<file path="config.mk">
export PLATFORM = asap7
export DESIGN_NAME = mem_arbiter_flat
export DESIGN_NICKNAME = d
export VERILOG_FILES = /design/src/rtl/mem_arb_pkg.sv /design/src/rtl/mem_arbiter_if.sv /design/src/rtl/mem_arbiter_rr_arbiter2.sv /design/src/rtl/mem_arbiter.sv /design/src/flat_wrapper.sv
export SDC_FILE = /design/constraint.sdc
export NUM_CORES = 1
export LEC_CHECK = 0
export ABC_AREA = 0
export BUFFER_PORTS_ARGS = -buffer_cell BUFx2_ASAP7_75t_R
export CORE_ASPECT_RATIO = 0.7
export CORE_MARGIN = 1
export CORE_UTILIZATION = 51
export CORNER = BC
export CTS_BUF_LIST = BUFx8_ASAP7_75t_R BUFx16f_ASAP7_75t_R
export DETAILED_ROUTE_END_ITERATION = 6
export GPL_TIMING_DRIVEN = 1
export PLACE_DENSITY = 0.82
export SYNTH_ARGS = -nofsm -noshare
export SYNTH_HDL_FRONTEND = slang
export SYNTH_HIERARCHICAL = 1
export SYNTH_MINIMUM_KEEP_SIZE = 0
export SYNTH_SLANG_ARGS = --single-unit
</file>
<file path="constraint.sdc">
# times in ps, capacitances in fF
create_clock -name clk -period 650 [get_ports clk]
set_input_delay 32.5 -clock clk [delete_from_list [all_inputs] [get_ports clk]]
set_output_delay 32.5 -clock clk [all_outputs]
set_load 1 [all_outputs]
</file>
<file path="src/rtl/mem_arb_pkg.sv">
// ---------------------------------------------------------------------------
// mem_arb_pkg
// Shared definitions for the two-port memory arbiter: the arbiter state
// encoding, the requester port indices and the default memory depth.
// Ports: none (package).
// ---------------------------------------------------------------------------
package mem_arb_pkg;

    typedef enum logic [1:0] {
        IDLE    = 2'd0,
        ISSUE   = 2'd1,
        CAPTURE = 2'd2,
        ACK     = 2'd3
    } arbState_t;

    localparam logic PORT_IFETCH = 1'b0;
    localparam logic PORT_DATA   = 1'b1;

    localparam int unsigned DEFAULT_MEM_WORDS = 262144;

    // Widened compare so any address width up to 64 bits can be range checked
    // against the memory depth without truncating either side.
    function automatic logic addrInRange(input logic [63:0] addr, input int unsigned words);
        return (addr < 64'(words));
    endfunction

endpackage

</file>
<file path="src/rtl/mem_arbiter_if.sv">
// ---------------------------------------------------------------------------
// mem_arbiter_if
// Bundles both requester handshakes and the memory-side bus of mem_arbiter.
// Signals:
//   p0_* / p1_*  requester request, write enable, address, write data in;
//                read data, ack pulse and out-of-range error out
//   mem_*        memory write enable, address, write data out; read data in
//   busy         arbiter not idle
// Modports:
//   slave  - the arbiter side
//   master - the requester/memory environment side
// ---------------------------------------------------------------------------
interface mem_arbiter_if #(
    parameter int DATA_W = 32,
    parameter int ADDR_W = 32
);

    logic              p0_req;
    logic              p0_we;
    logic [ADDR_W-1:0] p0_addr;
    logic [DATA_W-1:0] p0_wdata;
    logic [DATA_W-1:0] p0_rdata;
    logic              p0_ack;
    logic              p0_err;

    logic              p1_req;
    logic              p1_we;
    logic [ADDR_W-1:0] p1_addr;
    logic [DATA_W-1:0] p1_wdata;
    logic [DATA_W-1:0] p1_rdata;
    logic              p1_ack;
    logic              p1_err;

    logic              mem_we;
    logic [ADDR_W-1:0] mem_addr;
    logic [DATA_W-1:0] mem_wdata;
    logic [DATA_W-1:0] mem_rdata;

    logic              busy;

    modport slave (
        input  p0_req, p0_we, p0_addr, p0_wdata,
        output p0_rdata, p0_ack, p0_err,
        input  p1_req, p1_we, p1_addr, p1_wdata,
        output p1_rdata, p1_ack, p1_err,
        output mem_we, mem_addr, mem_wdata,
        input  mem_rdata,
        output busy
    );

    modport master (
        output p0_req, p0_we, p0_addr, p0_wdata,
        input  p0_rdata, p0_ack, p0_err,
        output p1_req, p1_we, p1_addr, p1_wdata,
        input  p1_rdata, p1_ack, p1_err,
        input  mem_we, mem_addr, mem_wdata,
        output mem_rdata,
        input  busy
    );

endinterface

</file>
<file path="src/rtl/mem_arbiter_rr_arbiter2.sv">
// ---------------------------------------------------------------------------
// rr_arbiter2
// Purely combinational two-way round-robin pick. The last-grant history is
// kept by the caller so this block stays stateless.
// Ports:
//   i_eligible0/1  port may be granted this cycle
//   i_lastGrant    index of the most recently granted port
//   o_grantValid   some port is granted
//   o_grantIdx     granted port index (0 when nothing is eligible)
// ---------------------------------------------------------------------------
module rr_arbiter2
    import mem_arb_pkg::*;
(
    input  logic i_eligible0,
    input  logic i_eligible1,
    input  logic i_lastGrant,
    output logic o_grantValid,
    output logic o_grantIdx
);

    // A lone eligible port always wins; on a tie the port that did not get
    // the previous grant goes next, which makes contended grants alternate.
    always_comb begin
        o_grantValid = i_eligible0 | i_eligible1;
        o_grantIdx   = PORT_IFETCH;
        if (i_eligible0 && i_eligible1) begin
            o_grantIdx = ~i_lastGrant;
        end else if (i_eligible1) begin
            o_grantIdx = PORT_DATA;
        end
    end

endmodule

</file>
<file path="src/rtl/mem_arbiter.sv">
// ---------------------------------------------------------------------------
// mem_arbiter
// Shares one single-port, synchronous-read word memory between an
// instruction-fetch requester (port 0) and a load/store requester (port 1).
// One access is in flight at a time; out-of-range addresses are answered
// with an error ack without touching memory. Every output is a register.
// Ports:
//   clk  system clock, rising edge
//   rst  asynchronous active-high reset
//   bus  mem_arbiter_if.slave: both requester handshakes, memory bus, busy
// ---------------------------------------------------------------------------
module mem_arbiter
    import mem_arb_pkg::*;
#(
    parameter int unsigned MEM_WORDS = DEFAULT_MEM_WORDS,
    parameter int          DATA_W    = 32,
    parameter int          ADDR_W    = 32
) (
    input logic          clk,
    input logic          rst,
    mem_arbiter_if.slave bus
);

    arbState_t         r_state;
    arbState_t         w_nextState;
    logic              r_lastGrant;
    logic              w_lastGrantNext;
    logic              r_port;
    logic              w_portNext;
    logic              r_we;
    logic              w_weNext;

    logic              r_memWe;
    logic              w_memWeNext;
    logic [ADDR_W-1:0] r_memAddr;
    logic [ADDR_W-1:0] w_memAddrNext;
    logic [DATA_W-1:0] r_memWdata;
    logic [DATA_W-1:0] w_memWdataNext;

    logic [DATA_W-1:0] r_p0Rdata;
    logic [DATA_W-1:0] w_p0RdataNext;
    logic [DATA_W-1:0] r_p1Rdata;
    logic [DATA_W-1:0] w_p1RdataNext;
    logic              r_p0Ack;
    logic              w_p0AckNext;
    logic              r_p1Ack;
    logic              w_p1AckNext;
    logic              r_p0Err;
    logic              w_p0ErrNext;
    logic              r_p1Err;
    logic              w_p1ErrNext;
    logic              r_busy;
    logic              w_busyNext;

    logic              w_inAck;
    logic              w_eligible0;
    logic              w_eligible1;
    logic              w_grantValid;
    logic              w_grantIdx;
    logic              w_grantWe;
    logic [ADDR_W-1:0] w_grantAddr;
    logic [DATA_W-1:0] w_grantWdata;
    logic              w_grantInRange;

    // While a port is being acked its req is still high (the requester only
    // drops it after seeing ack), so it must not be granted again from ACK.
    assign w_inAck     = (r_state == ACK);
    assign w_eligible0 = bus.p0_req && !(w_inAck && (r_port == PORT_IFETCH));
    assign w_eligible1 = bus.p1_req && !(w_inAck && (r_port == PORT_DATA));

    rr_arbiter2 u_rrArbiter (
        .i_eligible0  (w_eligible0),
        .i_eligible1  (w_eligible1),
        .i_lastGrant  (r_lastGrant),
        .o_grantValid (w_grantValid),
        .o_grantIdx   (w_grantIdx)
    );

    // Select the winning port's command so the FSM only deals with one set.
    assign w_grantWe      = (w_grantIdx == PORT_DATA) ? bus.p1_we    : bus.p0_we;
    assign w_grantAddr    = (w_grantIdx == PORT_DATA) ? bus.p1_addr  : bus.p0_addr;
    assign w_grantWdata   = (w_grantIdx == PORT_DATA) ? bus.p1_wdata : bus.p0_wdata;
    assign w_grantInRange = addrInRange(64'(w_grantAddr), MEM_WORDS);

    // Next-state and next-output logic. Arbitration runs in IDLE and ACK so
    // back-to-back accesses chain ACK -> ISSUE with no idle cycle. The memory
    // write strobe is a one-cycle pulse that only exists during ISSUE; acks
    // and errors are pulses that only exist during ACK. Read data is held
    // per port until that port's next ack.
    always_comb begin
        w_nextState     = r_state;
        w_lastGrantNext = r_lastGrant;
        w_portNext      = r_port;
        w_weNext        = r_we;
        w_memWeNext     = 1'b0;
        w_memAddrNext   = r_memAddr;
        w_memWdataNext  = r_memWdata;
        w_p0RdataNext   = r_p0Rdata;
        w_p1RdataNext   = r_p1Rdata;
        w_p0AckNext     = 1'b0;
        w_p1AckNext     = 1'b0;
        w_p0ErrNext     = 1'b0;
        w_p1ErrNext     = 1'b0;

        case (r_state)
            IDLE, ACK: begin
                if (w_grantValid) begin
                    w_lastGrantNext = w_grantIdx;
                    w_portNext      = w_grantIdx;
                    w_weNext        = w_grantWe;
                    if (w_grantInRange) begin
                        w_memAddrNext  = w_grantAddr;
                        w_memWdataNext = w_grantWdata;
                        w_memWeNext    = w_grantWe;
                        w_nextState    = ISSUE;
                    end else begin
                        w_nextState = ACK;
                        if (w_grantIdx == PORT_DATA) begin
                            w_p1AckNext   = 1'b1;
                            w_p1ErrNext   = 1'b1;
                            w_p1RdataNext = '0;
                        end else begin
                            w_p0AckNext   = 1'b1;
                            w_p0ErrNext   = 1'b1;
                            w_p0RdataNext = '0;
                        end
                    end
                end else begin
                    w_nextState = IDLE;
                end
            end
            ISSUE: begin
                w_nextState = CAPTURE;
            end
            CAPTURE: begin
                w_nextState = ACK;
                if (r_port == PORT_DATA) begin
                    w_p1AckNext = 1'b1;
                    if (!r_we) begin
                        w_p1RdataNext = bus.mem_rdata;
                    end
                end else begin
                    w_p0AckNext = 1'b1;
                    if (!r_we) begin
                        w_p0RdataNext = bus.mem_rdata;
                    end
                end
            end
            default: begin
                w_nextState = IDLE;
            end
        endcase

        w_busyNext = (w_nextState != IDLE);
    end

    // State and output registers. Reset aborts any access in flight; the
    // last-grant history resets to port 1 so port 0 wins the first tie.
    always_ff @(posedge clk or posedge rst) begin
        if (rst) begin
            r_state     <= IDLE;
            r_lastGrant <= PORT_DATA;
            r_port      <= PORT_IFETCH;
            r_we        <= 1'b0;
            r_memWe     <= 1'b0;
            r_memAddr   <= '0;
            r_memWdata  <= '0;
            r_p0Rdata   <= '0;
            r_p1Rdata   <= '0;
            r_p0Ack     <= 1'b0;
            r_p1Ack     <= 1'b0;
            r_p0Err     <= 1'b0;
            r_p1Err     <= 1'b0;
            r_busy      <= 1'b0;
        end else begin
            r_state     <= w_nextState;
            r_lastGrant <= w_lastGrantNext;
            r_port      <= w_portNext;
            r_we        <= w_weNext;
            r_memWe     <= w_memWeNext;
            r_memAddr   <= w_memAddrNext;
            r_memWdata  <= w_memWdataNext;
            r_p0Rdata   <= w_p0RdataNext;
            r_p1Rdata   <= w_p1RdataNext;
            r_p0Ack     <= w_p0AckNext;
            r_p1Ack     <= w_p1AckNext;
            r_p0Err     <= w_p0ErrNext;
            r_p1Err     <= w_p1ErrNext;
            r_busy      <= w_busyNext;
        end
    end

    assign bus.mem_we    = r_memWe;
    assign bus.mem_addr  = r_memAddr;
    assign bus.mem_wdata = r_memWdata;
    assign bus.p0_rdata  = r_p0Rdata;
    assign bus.p0_ack    = r_p0Ack;
    assign bus.p0_err    = r_p0Err;
    assign bus.p1_rdata  = r_p1Rdata;
    assign bus.p1_ack    = r_p1Ack;
    assign bus.p1_err    = r_p1Err;
    assign bus.busy      = r_busy;

endmodule

</file>
<file path="src/flat_wrapper.sv">
// flat-port wrapper written by rule: the top's interface ports become plain ports
module mem_arbiter_flat import mem_arb_pkg::*;
#(
    parameter int unsigned MEM_WORDS = DEFAULT_MEM_WORDS,
    parameter int          DATA_W    = 32,
    parameter int          ADDR_W    = 32
)
  (clk, rst, bus_p0_req, bus_p0_we, bus_p0_addr, bus_p0_wdata, bus_p0_rdata, bus_p0_ack, bus_p0_err, bus_p1_req, bus_p1_we, bus_p1_addr, bus_p1_wdata, bus_p1_rdata, bus_p1_ack, bus_p1_err, bus_mem_we, bus_mem_addr, bus_mem_wdata, bus_mem_rdata, bus_busy);
  mem_arbiter_if #(.DATA_W(DATA_W), .ADDR_W(ADDR_W)) bus_i ();
  input logic clk;
  input logic rst;
  input wire logic [$bits(bus_i.p0_req)-1:0] bus_p0_req;
  input wire logic [$bits(bus_i.p0_we)-1:0] bus_p0_we;
  input wire logic [$bits(bus_i.p0_addr)-1:0] bus_p0_addr;
  input wire logic [$bits(bus_i.p0_wdata)-1:0] bus_p0_wdata;
  output wire logic [$bits(bus_i.p0_rdata)-1:0] bus_p0_rdata;
  output wire logic [$bits(bus_i.p0_ack)-1:0] bus_p0_ack;
  output wire logic [$bits(bus_i.p0_err)-1:0] bus_p0_err;
  input wire logic [$bits(bus_i.p1_req)-1:0] bus_p1_req;
  input wire logic [$bits(bus_i.p1_we)-1:0] bus_p1_we;
  input wire logic [$bits(bus_i.p1_addr)-1:0] bus_p1_addr;
  input wire logic [$bits(bus_i.p1_wdata)-1:0] bus_p1_wdata;
  output wire logic [$bits(bus_i.p1_rdata)-1:0] bus_p1_rdata;
  output wire logic [$bits(bus_i.p1_ack)-1:0] bus_p1_ack;
  output wire logic [$bits(bus_i.p1_err)-1:0] bus_p1_err;
  output wire logic [$bits(bus_i.mem_we)-1:0] bus_mem_we;
  output wire logic [$bits(bus_i.mem_addr)-1:0] bus_mem_addr;
  output wire logic [$bits(bus_i.mem_wdata)-1:0] bus_mem_wdata;
  input wire logic [$bits(bus_i.mem_rdata)-1:0] bus_mem_rdata;
  output wire logic [$bits(bus_i.busy)-1:0] bus_busy;
  assign bus_i.p0_req = bus_p0_req;
  assign bus_i.p0_we = bus_p0_we;
  assign bus_i.p0_addr = bus_p0_addr;
  assign bus_i.p0_wdata = bus_p0_wdata;
  assign bus_p0_rdata = bus_i.p0_rdata;
  assign bus_p0_ack = bus_i.p0_ack;
  assign bus_p0_err = bus_i.p0_err;
  assign bus_i.p1_req = bus_p1_req;
  assign bus_i.p1_we = bus_p1_we;
  assign bus_i.p1_addr = bus_p1_addr;
  assign bus_i.p1_wdata = bus_p1_wdata;
  assign bus_p1_rdata = bus_i.p1_rdata;
  assign bus_p1_ack = bus_i.p1_ack;
  assign bus_p1_err = bus_i.p1_err;
  assign bus_mem_we = bus_i.mem_we;
  assign bus_mem_addr = bus_i.mem_addr;
  assign bus_mem_wdata = bus_i.mem_wdata;
  assign bus_i.mem_rdata = bus_mem_rdata;
  assign bus_busy = bus_i.busy;
  mem_arbiter #(.MEM_WORDS(MEM_WORDS), .DATA_W(DATA_W), .ADDR_W(ADDR_W)) u_core (.clk(clk), .rst(rst), .bus(bus_i));
endmodule
</file>
-- Yosys cells after proc, flatten, opt, wreduce, memory -nomap -nowiden
Index checks and enable logic that the tools add are counted.
- $add $sub $neg: 0
- multipliers: 0
- divide/modulo/power cells: 0
- order comparisons: 1
- equal/unequal tests: 10
- shift-type cells: 0
- muxes and demuxes: 34
- bitwise logic cells: 3
- reduce and logical (&&, ||, !) cells: 15
- operators by type and width (operator ; count):
    two-way mux 32 bit ; 11
    one-hot mux 32 bit (2 select lines) ; 2
    < comparator 32 x 19 -> 1 bit (second input constant) ; 1
    two-way mux 1 bit ; 16
    AND reduction 6 bit ; 2
    != test 2 bit (second input constant) ; 5
    one-hot mux 2 bit (3 select lines) ; 1
    logical AND 1 bit ; 5
    equality test 2 bit (second input constant) ; 2
    two-way mux 2 bit ; 2
    != test 2 x 1 -> 1 bit (second input constant) ; 2
    one-hot mux 1 bit (2 select lines) ; 2
    nonzero test 2 bit ; 2
    AND reduction 3 bit ; 1
    equality test 2 x 1 -> 1 bit (second input constant) ; 1
    zero test 1 bit ; 2
    zero test 2 bit ; 1
    inverter 1 bit ; 2
    AND reduction 2 bit ; 1
    OR reduction 2 bit ; 1
    OR 1 bit ; 1
- register bits: 139
- bits in latches: 0
- bits in writable memories: 0
- ROM bits: 0
- input bits: 166
- output and inout bits: 134
- logic and storage cells: 77
- memories: 0

-- Logic depth before layout (Yosys ltp)
Gate-level depths: netlist of run 1.
- depth in word-level cells: 12
- mapped depth: 13
- gate-level depth less buffers: 9

-- Modules after synthesis
The synthesis of run 1 kept the hierarchy.
- modules (own cells, without submodules) (module ; times used ; cells each ; area each (um^2) ; seq. area each (um^2)):
    mem_arbiter ; 1 ; 729 ; 102.920 ; 52.692
    rr_arbiter2 ; 1 ; 3 ; 0.262 ; 0.000

-- Least setup slack after synthesis of run 1
Ideal clock, no wire load.
- path kind: flip-flop to flip-flop
- start point: register u_core.r_state[0]
- end point: register u_core.r_p0Rdata[0] (netlist: u_core/bus.p0_rdata[0])
- setup time: 14.8 ps
- arrival: 272.9 ps
- required time: 635.2 ps
- path slack: 362.2 ps
- cell stages (with the launch flop): 13
- buffers on the path: 3
- clock period less this slack: 287.8 ps
- cell sequence: DFFASRHQNx1 > BUFx4f > OR2x2 > OA21x2 > INVx2 > AOI21x1 > INVx1 > BUFx2 > OA21x2 > OR4x2 > NAND3x2 > BUFx6f > AO32x2
- cells in the longest elaborated chain, start to end: 10
- elaborated cells between the ends (all ways): 24
- classes of those cells: 1 x order compare; 7 x eq/ne; 4 x mux; 1 x bitwise; 11 x reduce/logical
- ends and longest elaborated chain (element ; RTL line ; source):
    from (decl) ; mem_arbiter.sv:24 ; arbState_t r_state;
    from (signal assigned) ; mem_arbiter.sv:176 ; r_state <= w_nextState;
    equality test 2 bit (*) ; mem_arbiter.sv:67 ; assign w_inAck = (r_state == ACK);
    logical AND 1 bit (*) ; mem_arbiter.sv:69 ; assign w_eligible1 = bus.p1_req && !(w_inAck && (r_port == PORT_DATA));
    zero test 1 bit (*) ; mem_arbiter.sv:69 ;
    logical AND 1 bit (*) ; mem_arbiter.sv:69 ;
    named net u_core.w_eligible1 ; mem_arbiter.sv:57 ; logic w_eligible1;
    two-way mux 1 bit or logical AND 1 bit (tied branches) ; mem_arbiter_rr_arbiter2.sv:28, mem_arbiter_rr_arbiter2.sv:26 ;
    two-way mux 1 bit (*) ; mem_arbiter_rr_arbiter2.sv:26 ; if (i_eligible0 && i_eligible1) begin
    named net u_core.w_grantIdx ; mem_arbiter.sv:59 ; logic w_grantIdx;
    two-way mux 32 bit ; mem_arbiter.sv:81 ; assign w_grantAddr = (w_grantIdx == PORT_DATA) ? bus.p1_addr : bus.p0_addr;
    < comparator 32 x 19 -> 1 bit ; mem_arb_pkg.sv:24 ; return (addr < 64'(words));
    != test 2 bit (no source line) ; -- ;
    AND reduction 6 bit (no source line) (*) ; -- ;
    to (signal assigned) ; mem_arbiter.sv:183 ; r_p0Rdata <= w_p0RdataNext;
    to (decl) ; mem_arbiter.sv:40 ; logic [DATA_W-1:0] r_p0Rdata;
Mark *: on every way through the listed nets, which the timed path passes. The rest lies on a longest branch.
A chain may end at the register's enable or synchronous reset.

-- Worst setup path after layout of run 1
- start point: register u_core.r_state[1]
- end point: register u_core.r_memAddr[8] (netlist: u_core/bus.mem_addr[8])
- cells in the longest elaborated chain, start to end: 9
- elaborated cells between the ends (all ways): 16
- classes of those cells: 1 x order compare; 1 x eq/ne; 3 x mux; 1 x bitwise; 10 x reduce/logical
- ends and longest elaborated chain (element ; RTL line ; source):
    equality test 2 bit (*) ; mem_arbiter.sv:67 ;
    logical AND 1 bit (*) ; mem_arbiter.sv:69 ;
    zero test 1 bit (*) ; mem_arbiter.sv:69 ;
    logical AND 1 bit (*) ; mem_arbiter.sv:69 ;
    named net u_core.w_eligible1 ; mem_arbiter.sv:57 ;
    two-way mux 1 bit or logical AND 1 bit (tied branches) ; mem_arbiter_rr_arbiter2.sv:28, mem_arbiter_rr_arbiter2.sv:26 ;
    two-way mux 1 bit (*) ; mem_arbiter_rr_arbiter2.sv:26 ;
    named net u_core.w_grantIdx ; mem_arbiter.sv:59 ;
    two-way mux 32 bit (*) ; mem_arbiter.sv:81 ;
    < comparator 32 x 19 -> 1 bit ; mem_arb_pkg.sv:24 ;
    AND reduction 3 bit (no source line) ; -- ;
    to (signal assigned) ; mem_arbiter.sv:181 ; r_memAddr <= w_memAddrNext;
    to (decl) ; mem_arbiter.sv:35 ; logic [ADDR_W-1:0] r_memAddr;
Marks and branches as above.

==> results_dict.tcl, run 1 <==
set metrics [dict create \
    critical_path.max_fanout 64 \
    gpl.final_weighted_congestion 0.598 \
    synth_compound_area_frac 0.190 \
    yosys.area_share.adder 0 \
    max_freq_mhz 2220 \
    firstDrtPassIters 5 \
    cpMaxStageDelayCell "OR5x2_ASAP7_75t_R" \
    drc 0 \
    maxCapViolCount 0 \
    synth_simple_gate_area_share 0.189 \
    wl_m4_um 443 \
    timing.setup.tns_ps 0 \
    vdd_ir_drop_max_mv 5.11 \
    number_of_buffers_inserted_by_post_cts_setup_repair 0 \
    grt_pass1_wl_um 4250 \
    finalMaxSlewViolations 0 \
    rsz0062_at_grt "false" \
    clockRootBuffer "BUFx8_ASAP7_75t_R" \
    finalSetupViolCount 0 \
    ys_types 30 \
    routed-via-count 9013 \
    clock_input_transition_at_the_sequential_cells_of_the_worst_setup_and_hold_paths_ps 10 \
    synth_flop_cell "DFFASRHQNx1_ASAP7_75t_R" \
    wirelength_m2_um 925 \
    wl_per_cell_um 2.09 \
    cp_num_buf_inv 2 \
    largest_net_degree_at_the_start_of_global_routing 79 \
    yosysSeqAreaShare 0.511 \
    ctsLongestPathBuffers 2 \
    clock_skew_ps 7.26 \
    timing_worst_slew_pin_value_ps 264 \
    drive_gt1_frac 0.483 \
    synth_xor_area_frac 0.00155 \
    capturing_element_type_of_the_critical_path "flip-flop" \
    netlist.top_cell.by_area "DFFASRHQNx1_ASAP7_75t_R" \
    post-route-min-period_ps 450 \
    synth_top_cell_area_share 0.511 \
    slew_headroom 0.174 \
    worstSkewPairLatency_ps 61 \
    track_usage 0.125 \
    status "finished clean" \
    design.die.area_sq_um 264 \
    post_drt_via_cell_ratio 6.82 \
    finalHoldViolations 0 \
    cp_cell_sequence "OR2x2 -> OA21x2 -> INVx2 -> AOI21x1 -> BUFx3 -> OR5x1 -> OA21x2 -> OR5x2 -> NAND2x1 -> OA21x2" \
    synth_async_sr_flop_share 1.00 \
    area.growth.synth_to_final_pct 37.8 \
    final_antenna_net_count 0 \
    fin_crit_sh 0.692 \
    topRoutingLayerUsed "M5" \
    starting_density_of_the_core 0.524 \
    cts_tree "done" \
    drt_iter0_drc 238 \
    worst_setup_path_start_kind "flip-flop" \
    crit_type "flip-flop to flip-flop" \
    insertedDiodeCount 0 \
    layout.core_utilization 0.722 \
    fillerInstances 1051 \
    cts_made_buffers 17 \
    synth_comb_area_leader "compound AO/OA/AOI/OAI gates" \
    grt_pass1_vias 8389 \
    yosys_warnings 34 \
    synth.area.top_cells "DFFASRHQNx1_ASAP7_75t_R (51%), INVx1_ASAP7_75t_R (6.0%), AND2x2_ASAP7_75t_R (5.9%)" \
    std_cell_rows 43 \
    synth_seq_cells 139 \
    detailedPlacementHpwl_um 1920 \
    routed_wire_length_um 2760 \
    boundaryPins 300 \
    timing.critical_path.max_delay_family "simple AND/OR/NAND/NOR gates" \
    cts_max_level 4 \
    post_synth_most_frequent_cells "INVx1_ASAP7_75t_R (141), DFFASRHQNx1_ASAP7_75t_R (139), AND2x2_ASAP7_75t_R (70), OA21x2_ASAP7_75t_R (57), NAND2x1_ASAP7_75t_R (56)" \
    chipWidth_um 19 \
    dr_wl_m3_um 1220 \
    placement.io_buffers 299 \
    syn-mean-instance-area_sq_um 0.141 \
    finish.net_count 1388 \
    worstHoldPathType "primary input to flip-flop" \
    synth_most_common_cell "INVx1_ASAP7_75t_R" \
    worst-endpoint-arrival_ps 492 \
    cp_data_required_time_ps 692 \
    critical_path.max_stage_delay_ps 108 \
    cpMostUsedCell "OA21x2_ASAP7_75t_R" \
    synthesis.area_sq_um 103 \
    post_synth_inst_count 732 \
    clock_sinks 139 \
    die_h_um 13.9 \
    ctsHoldBuffers 61 \
    power_leakage_nw 79.6 \
    core_area_sq_um 197 \
    gr-total-overflow 0 \
    power_density_nw_per_um2 9670 \
    resized_gates_after_cts 0 \
]
==> metal layers <==
layer / up-vias / global-route usage
M7: - / 0
M6: 0 / 0
M5: 0 / 0.0476
M4: 189 / 0.0560
M3: 919 / 0.226
M2: 4678 / 0.292
M1: 3227 / -
==> cells in the final DEF, fill, tap and decap left out, types with 5 or more instances in the layout <==
| cell type | n |
|---|---|
| AO32x2_ASAP7_75t_R | 36 |
| INVx1_ASAP7_75t_R | 141 |
| AO32x1_ASAP7_75t_R | 28 |
| INVx5_ASAP7_75t_R | 7 |
| OA21x2_ASAP7_75t_R | 57 |
| BUFx2_ASAP7_75t_R | 382 |
| AND2x2_ASAP7_75t_R | 70 |
| AO21x1_ASAP7_75t_R | 55 |
| NAND2x1_ASAP7_75t_R | 56 |
| BUFx16f_ASAP7_75t_R | 16 |
| NOR2x1_ASAP7_75t_R | 32 |
| DFFASRHQNx1_ASAP7_75t_R | 139 |
| OR2x2_ASAP7_75t_R | 5 |
| AND3x1_ASAP7_75t_R | 36 |
| TIEHIx1_ASAP7_75t_R | 139 |
==> cell type report <==
| class | instances | area (sq um) | share of cell area |
|---|---|---|---|
| sequential | 139 | 52.7 | 0.370 |
| multi-input combinational | 397 | 39.2 | 0.276 |
| timing repair buffer | 386 | 28.2 | 0.198 |
| inverter | 142 | 6.25 | 0.0440 |
| tie | 139 | 6.08 | 0.0427 |
| clock buffer | 18 | 5.48 | 0.0385 |
| tap | 86 | 2.51 | 0.0176 |
| clock inverter | 14 | 1.76 | 0.0124 |
==> cells by family (layout without fill, tap and decap cells) <==
family	after synthesis	after routing
simple gates	214	214
compound gates	182	182
buf+inv	195	560
flops	139	139
xor+xnor	1	1
other cells	1	139
==> state kept, by name, summed over array words and instances (netlist names) <==
name / cells
u_core/bus.busy: 1
u_core/bus.mem_addr: 32
u_core/bus.mem_wdata: 32
u_core/bus.mem_we: 1
u_core/bus.p0_ack: 1
u_core/bus.p0_err: 1
u_core/bus.p0_rdata: 32
u_core/bus.p1_ack: 1
u_core/bus.p1_err: 1
u_core/bus.p1_rdata: 32
u_core/r_lastGrant: 1
u_core/r_port: 1
u_core/r_state: 2
u_core/r_we: 1
==> tightest hold or removal path: stages <==
cell	delay [ps]
BUFx2_ASAP7_75t_R	10
BUFx2_ASAP7_75t_R	13
AO32x1_ASAP7_75t_R	16
==> power by group <==
part | internal [mW] | switching, mW
Combinational | 0.258 | 0.304
Sequential | 0.349 | 0.0428
Clock | 0.256 | 0.166
==> worst paths after layout <==
check / start / end / slack (ps) / cells after the start
setup / recovery: u_core/r_state[1]$_DFF_PP0_ / u_core/bus.mem_addr[8]$_DFFE_PP0P_ / 200 / 10
hold / removal: bus_mem_rdata[6] / u_core/bus.p1_rdata[6]$_DFFE_PP0P_ / 1 / 3
setup reg to reg: u_core/r_state[1]$_DFF_PP0_ / u_core/bus.mem_addr[8]$_DFFE_PP0P_ / 200 / 10
hold reg to reg: u_core/r_lastGrant$_DFFE_PP1P_ / u_core/r_lastGrant$_DFFE_PP1P_ / 40 / 1
max in group asynchronous: rst / u_core/bus.p1_rdata[1]$_DFFE_PP0P_ / 500 / 3
min in group asynchronous: rst / u_core/bus.p0_rdata[4]$_DFFE_PP0P_ / 9 / 2
==> per-stage QoR <==
stage | instance area [sq um] | total power, mW | setup slack, ps | std cells | hold slack (ps)
after floorplan | 109 | 0.857 | 256 | 870 | 37.0
after global placement | 129 | 0.937 | 235 | 1206 | 39.6
after detailed placement | 129 | 0.942 | 229 | 1206 | 40.5
after CTS | 141 | 1.37 | 225 | 1299 | 0.0104
after global routing | 142 | 1.42 | 201 | 1321 | -0.000895
final | 142 | 1.38 | 200 | 1321 | 1.18
Note: power is estimated with default switching activity, not from simulation.
==> run 2, diff against run 1 <==
Clock period 650 ps to 415 ps, I/O delays scaled along.
==> run 2 against run 1 <==
Net effect: the run now ends with negative hold slack unresolved; non-clock buffer count increased by 100; worst hold slack got worse by 1.2 ps; maximum frequency increased by 21%; final cell count increased by 7.6%; register-to-register slack got worse by 160 ps; critical path type unchanged; critical endpoint is now u_core/bus.p0_rdata[31]$_DFFE_PP0P_; largest cell class unchanged; largest power group unchanged.
==> results_dict.tcl, run 2 (synthesized netlist as in run 1, its figures left out) <==
set metrics [dict create \
    area.growth.synth_to_final_pct 44.4 \
    worst_setup_path_start_kind "flip-flop" \
    routed-via-count 9339 \
    ctsLongestPathBuffers 2 \
    placement.io_buffers 299 \
    power_leakage_nw 84.1 \
    post-route-min-period_ps 373 \
    finish.net_count 1488 \
    clock_sinks 139 \
    timing.hold.ws_ps -0.0592 \
    clockRootBuffer "BUFx8_ASAP7_75t_R" \
    capturing_element_type_of_the_critical_path "flip-flop" \
    gr-total-overflow 0 \
    boundaryPins 300 \
    design.die.area_sq_um 264 \
    std_cell_rows 43 \
    rrSetupSlack_ps 42 \
    final_common_cell "BUFx2_ASAP7_75t_R" \
    grt_pass1_wl_um 4470 \
    cts_tree "done" \
    clock_input_transition_at_the_sequential_cells_of_the_worst_setup_and_hold_paths_ps 10 \
    final_area_sq_um 149 \
    worstHoldPathType "primary input to asynchronous set/reset pin" \
    core_area_sq_um 197 \
    timing.rr.start "u_core/r_state[1]$_DFF_PP0_" \
    crit_type "flip-flop to flip-flop" \
    finalMaxSlewViolations 0 \
    final_antenna_net_count 0 \
    cts_max_level 4 \
    starting_density_of_the_core 0.524 \
    routed_wire_length_um 2870 \
    maxCapViolCount 0 \
    worst_r2r_endpoint "u_core/bus.p0_rdata[31]$_DFFE_PP0P_" \
    critical_path.startpoint "u_core/r_state[1]$_DFF_PP0_" \
    vdd_ir_drop_max_mv 8.97 \
    max_freq_mhz 2680 \
    drt_iter0_drc 403 \
    drive_gt1_frac 0.522 \
    finalSetupViolCount 0 \
    fin_crit_sh 0.898 \
    gpl.final_weighted_congestion 0.598 \
    cp_data_required_time_ps 456 \
    violations "negative hold slack" \
    layout_common_cells "BUFx2_ASAP7_75t_R (474), INVx1_ASAP7_75t_R (141), DFFASRHQNx1_ASAP7_75t_R (139), TIEHIx1_ASAP7_75t_R (139), AND2x2_ASAP7_75t_R (70)" \
    capture_point_of_the_critical_path "u_core/bus.p0_rdata[31]$_DFFE_PP0P_" \
    wl_per_cell_um 2.02 \
    post_dp_cell_area_sq_um 130 \
    rsz0062_at_grt "false" \
    die_h_um 13.9 \
    power_density_nw_per_um2 14700 \
    slew_headroom 0.0848 \
    worst-endpoint-arrival_ps 414 \
    timing.reg2reg.worst_path_depth 9 \
    detailedPlacementHpwl_um 1920 \
    timing_worst_slew_pin_value_ps 293 \
    worstSkewPairLatency_ps 57 \
    preCtsSetupSlack_ps 55.4 \
    post_drt_via_cell_ratio 6.57 \
    chipWidth_um 19 \
    grt_pass1_vias 8793 \
    finalHoldViolations 1 \
    drc 0 \
    cts_made_buffers 17 \
    final_critical_path_setup_slack_ps 42.4 \
    critical_path.max_fanout 33 \
    status "finished with violations" \
    insertedDiodeCount 0 \
    timing.setup.tns_ps 0 \
    fillerInstances 930 \
    clock_skew_ps 3.52 \
    largest_net_degree_at_the_start_of_global_routing 86 \
    firstDrtPassIters 4 \
    track_usage 0.131 \
]
-- run 2: per-layer routing --
metal / routed length [um] / global-route usage / share of wire
M7: 0 / 0 / 0
M6: 0 / 0 / 0
M5: 174 / 0.0532 / 0.061
M4: 473 / 0.0600 / 0.16
M3: 1260 / 0.239 / 0.44
M2: 958 / 0.303 / 0.33
-- run 2: area by class of cell --
| type | count | area, sq um | share of cell area |
|---|---|---|---|
| flip-flops and latches | 139 | 52.7 | 0.354 |
| multi-input cells | 397 | 39.2 | 0.263 |
| repair buffers | 486 | 35.7 | 0.240 |
| inverters | 142 | 6.25 | 0.0420 |
| tie cells | 139 | 6.08 | 0.0408 |
| clock buffers | 17 | 5.31 | 0.0356 |
| well taps | 86 | 2.51 | 0.0168 |
| clock inverters | 15 | 1.20 | 0.00802 |
-- run 2: power by group --
part / internal, mW / total (mW) / switching (mW) / leakage [nW]
clock network: 0.386 / 0.634 / 0.248 / 6.22
logic: 0.449 / 0.943 / 0.494 / 62.1
registers: 0.547 / 0.613 / 0.0662 / 15.8
-- run 2: worst max-delay path: stages, from the launching register on --
cell	delay [ps]
DFFASRHQNx1_ASAP7_75t_R	54
OR2x2_ASAP7_75t_R	25
OA21x2_ASAP7_75t_R	19
INVx2_ASAP7_75t_R	6
AOI21x1_ASAP7_75t_R	14
INVx1_ASAP7_75t_R	40
AND3x1_ASAP7_75t_R	25
OR2x2_ASAP7_75t_R	39
NAND2x1_ASAP7_75t_R	81
AO32x2_ASAP7_75t_R	38
-- run 2: metrics by stage --
| step | total power [mW] | instances | util |
|---|---|---|---|
| finish | 2.19 | 1421 | 0.757 |
| global route | 2.26 | 1421 | 0.757 |
| detailed placement | 1.48 | 1214 | 0.659 |
| global placement | 1.48 | 1214 | 0.659 |
| floorplan | 1.34 | 870 | - |
| CTS | 2.17 | 1407 | 0.752 |
-- run 2: worst min path at each step --
stage | cells past startpoint | slack, ps | start | endpoint
after floorplan | 1 | 25 | bus_mem_rdata[0] | u_core/bus.p1_rdata[0]$_DFFE_PP0P_
after detailed placement | 2 | 38 | bus_mem_rdata[19] | u_core/bus.p1_rdata[19]$_DFFE_PP0P_
after global routing | 4 | 0.1 | bus_p0_wdata[19] | u_core/bus.mem_wdata[19]$_DFFE_PP0P_
after CTS | 4 | 0.0004 | bus_p1_wdata[14] | u_core/bus.mem_wdata[14]$_DFFE_PP0P_
final | 4 | -0.06 | rst | u_core/bus.mem_addr[18]$_DFFE_PP0P_
after global placement | 2 | 38 | bus_mem_rdata[23] | u_core/bus.p1_rdata[23]$_DFFE_PP0P_
-- run 2: timing repair --
item / in CTS / in global routing
setup buffers: 0 / 0
gates resized for setup: 0 / 0
hold buffers: 161 / 14
endpoints found under the hold margin: 117 / 11
==> run 3, diff against run 2 <==
Settings changed: ABC_AREA 0 to 1, PLACE_DENSITY 0.82 to 0.81.
==> run 3 against run 2 <==
Net effect: the run still ends with negative hold slack unresolved; wire length is 1.3% lower; register-to-register slack gained 12 ps; flip-flop and latch count did not move; global-route usage decreased by 0.74 points; critical path depth rose by 8; largest cell class unchanged.
==> results_dict.tcl, run 3 <==
set metrics [dict create \
    rsz0062_at_grt "false" \
    detailedPlacementHpwl_um 1890 \
    grt_pass1_vias 9188 \
    firstDrtPassIters 4 \
    synth_top_cell_area_share 0.476 \
    resized_gates_after_cts 0 \
    finalMaxSlewViolations 0 \
    insertedDiodeCount 0 \
    violations "negative hold slack" \
    routed_wire_length_um 2830 \
    synth_most_common_cell "INVx1_ASAP7_75t_R" \
    cpMostUsedCell "NAND2x1_ASAP7_75t_R" \
    area.growth.synth_to_final_pct 45.8 \
    worst-endpoint-arrival_ps 403 \
    worst_setup_path_start_kind "flip-flop" \
    wl_per_cell_um 1.81 \
    boundaryPins 300 \
    critical_path.max_fanout 30 \
    gr-total-overflow 0 \
    finish.net_count 1629 \
    syn-mean-instance-area_sq_um 0.138 \
    timing.critical_path.max_delay_family "simple AND/OR/NAND/NOR gates" \
    std_cell_rows 45 \
    maxCapViolCount 0 \
    track_usage 0.124 \
    cts_tree "done" \
    final_antenna_net_count 0 \
    die_h_um 14.3 \
    crit_type "flip-flop to flip-flop" \
    power_density_nw_per_um2 14900 \
    vdd_ir_drop_max_mv 6.72 \
    yosys_warnings 34 \
    post-route-min-period_ps 361 \
    timing.setup.tns_ps 0 \
    clock_skew_ps 4.19 \
    worstSkewPairLatency_ps 58 \
    cts_max_level 4 \
    post_drt_via_cell_ratio 5.99 \
    report.power.total_mw 2.40 \
    cp_num_buf_inv 5 \
    placement.io_buffers 299 \
    gpl.final_weighted_congestion 0.566 \
    finalHoldViolations 1 \
    clock_input_transition_at_the_sequential_cells_of_the_worst_setup_and_hold_paths_ps 10 \
    drive_gt1_frac 0.452 \
    grt_pass1_wl_um 4480 \
    starting_density_of_the_core 0.519 \
    timing_worst_slew_pin_value_ps 200 \
    timing.rr.start "u_core/r_state[1]$_DFF_PP0_" \
    cp_data_required_time_ps 458 \
    yosysSeqAreaShare 0.476 \
    routed-via-count 9375 \
    drc 0 \
    post_synth_most_frequent_cells "INVx1_ASAP7_75t_R (156), DFFASRHQNx1_ASAP7_75t_R (139), NAND2x1_ASAP7_75t_R (132), OAI21x1_ASAP7_75t_R (122), AND2x2_ASAP7_75t_R (72)" \
    netlist.top_cell.by_area "DFFASRHQNx1_ASAP7_75t_R" \
    layout_common_cells "BUFx2_ASAP7_75t_R (536), INVx1_ASAP7_75t_R (155), DFFASRHQNx1_ASAP7_75t_R (139), TIEHIx1_ASAP7_75t_R (139), NAND2x1_ASAP7_75t_R (132)" \
    ys_types 24 \
    timing.hold.ws_ps -0.855 \
    clockRootBuffer "BUFx8_ASAP7_75t_R" \
    clock_sinks 139 \
    final_common_cell "BUFx2_ASAP7_75t_R" \
    core_area_sq_um 213 \
    synth_flop_cell "DFFASRHQNx1_ASAP7_75t_R" \
    drt_iter0_drc 260 \
    ctsLongestPathBuffers 2 \
    slew_headroom 0.375 \
    cts_made_buffers 17 \
    rrSetupSlack_ps 54 \
    cpMaxStageDelayCell "DFFASRHQNx1_ASAP7_75t_R" \
    power_leakage_nw 84.0 \
    design.die.area_sq_um 281 \
    status "finished with violations" \
    capturing_element_type_of_the_critical_path "flip-flop" \
    finalSetupViolCount 0 \
    critical_path.max_stage_delay_ps 46 \
    max_freq_mhz 2770 \
    critical_path.startpoint "u_core/r_state[1]$_DFF_PP0_" \
    chipWidth_um 19.6 \
    fin_crit_sh 0.869 \
    synth_seq_cells 139 \
    worstHoldPathType "primary input to asynchronous set/reset pin" \
    cp_cell_sequence "OR2x2 -> OA21x2 -> INVx2 -> AOI21x1 -> BUFx6f -> INVx2 -> NAND2x1 -> NAND2x1 -> NAND2x1 -> NOR2x1 -> NAND2x1 -> NOR2x2 -> NAND2x2 -> BUFx6f -> NAND2x1 -> OAI21x1 -> BUFx2" \
    synthesis.area_sq_um 111 \
    synth.area.top_cells "DFFASRHQNx1_ASAP7_75t_R (48%), OAI21x1_ASAP7_75t_R (13%), NAND2x1_ASAP7_75t_R (10%)" \
    number_of_buffers_inserted_by_post_cts_setup_repair 0 \
    largest_net_degree_at_the_start_of_global_routing 61 \
    post_synth_inst_count 802 \
    synth_async_sr_flop_share 1.00 \
]
==> run 3: cell count changes after synthesis, moves of 9 or more <==
cell / delta
BUFx3_ASAP7_75t_R: +9
OA21x2_ASAP7_75t_R: -53
AO32x2_ASAP7_75t_R: -36
NAND2x1_ASAP7_75t_R: +76
OAI21x1_ASAP7_75t_R: +122
AO32x1_ASAP7_75t_R: -28
AOI21x1_ASAP7_75t_R: +51
INVx1_ASAP7_75t_R: +15
AO21x1_ASAP7_75t_R: -49
BUFx2_ASAP7_75t_R: -17
==> run 3: per-layer routing <==
| layer | track usage | vias to the layer above | routed length, um |
|---|---|---|---|
| M1 | - | 3613 | - |
| M2 | 0.257 | 4828 | 915 |
| M3 | 0.251 | 723 | 1400 |
| M4 | 0.0504 | 211 | 331 |
| M5 | 0.0519 | 0 | 186 |
| M6 | 0 | 0 | 0 |
| M7 | 0 | - | 0 |
==> run 3: cell type report <==
type                    instances  area, sq um
tie cells                     139         6.08
multi-input cells             456         45.5
clock inverters                13         1.39
well taps                      90         2.62
fillers                      1029         51.9
repair buffers                549         40.6
inverters                     161         7.16
flip-flops and latches        139         52.7
clock buffers                  17         5.31
==> run 3: timing repair <==
item	4_1_cts	5_1_grt
hold buffers	236	1
hold endpoints to repair	167	4
endpoints found under the setup margin	0	0
==> run 3: per-stage QoR <==
stage	setup WS [ps]	instance area (sq um)	util	hold WS, ps	cells
after floorplan	32.8	117	-	24.6	940
after global placement	84.5	137	0.644	37.6	1297
after detailed placement	79.0	137	0.644	37.6	1297
after CTS	60.2	161	0.756	0.150	1563
after global routing	39.4	161	0.757	2.23	1564
final	54.4	161	0.757	-0.855	1564
==> run 3: cell families (layout without fill, tap and decap cells) <==
kind of cell	Yosys count	after routing	synth area share
AOI/OAI and AO/OA	187	187	0.195
other	1	139	0.000395
xor gates and xnor gates	1	1	0.00145
and+or+nand+nor	268	268	0.214
buffers and inverters	206	740	0.113
DFF	139	139	0.476
==> run 3: path summary, 6_finish.rpt <==
check,depth (start not counted),endpoint
hold reg to reg,1,u_core/bus.p1_rdata[26]$_DFFE_PP0P_
min in group clk,5,u_core/r_we$_DFFE_PP0P_
hold / removal,4,u_core/bus.mem_addr[24]$_DFFE_PP0P_
setup / recovery,17,u_core/bus.mem_addr[6]$_DFFE_PP0P_
max in group asynchronous,5,u_core/bus.p0_rdata[28]$_DFFE_PP0P_
setup reg to reg,17,u_core/bus.mem_addr[6]$_DFFE_PP0P_
==> run 3: worst min-delay path, cell delays in order <==
cell and delay, ps:
BUFx2_ASAP7_75t_R 10, BUFx2_ASAP7_75t_R 12, BUFx2_ASAP7_75t_R 14, INVx3_ASAP7_75t_R 27
==> run 3: report_power, final <==
group / internal (mW) / total [mW] / switching (mW)
registers: 0.522 / 0.599 / 0.0768
clock network: 0.386 / 0.638 / 0.252
logic: 0.453 / 1.17 / 0.713
total: 1.36 / 2.40 / 1.04
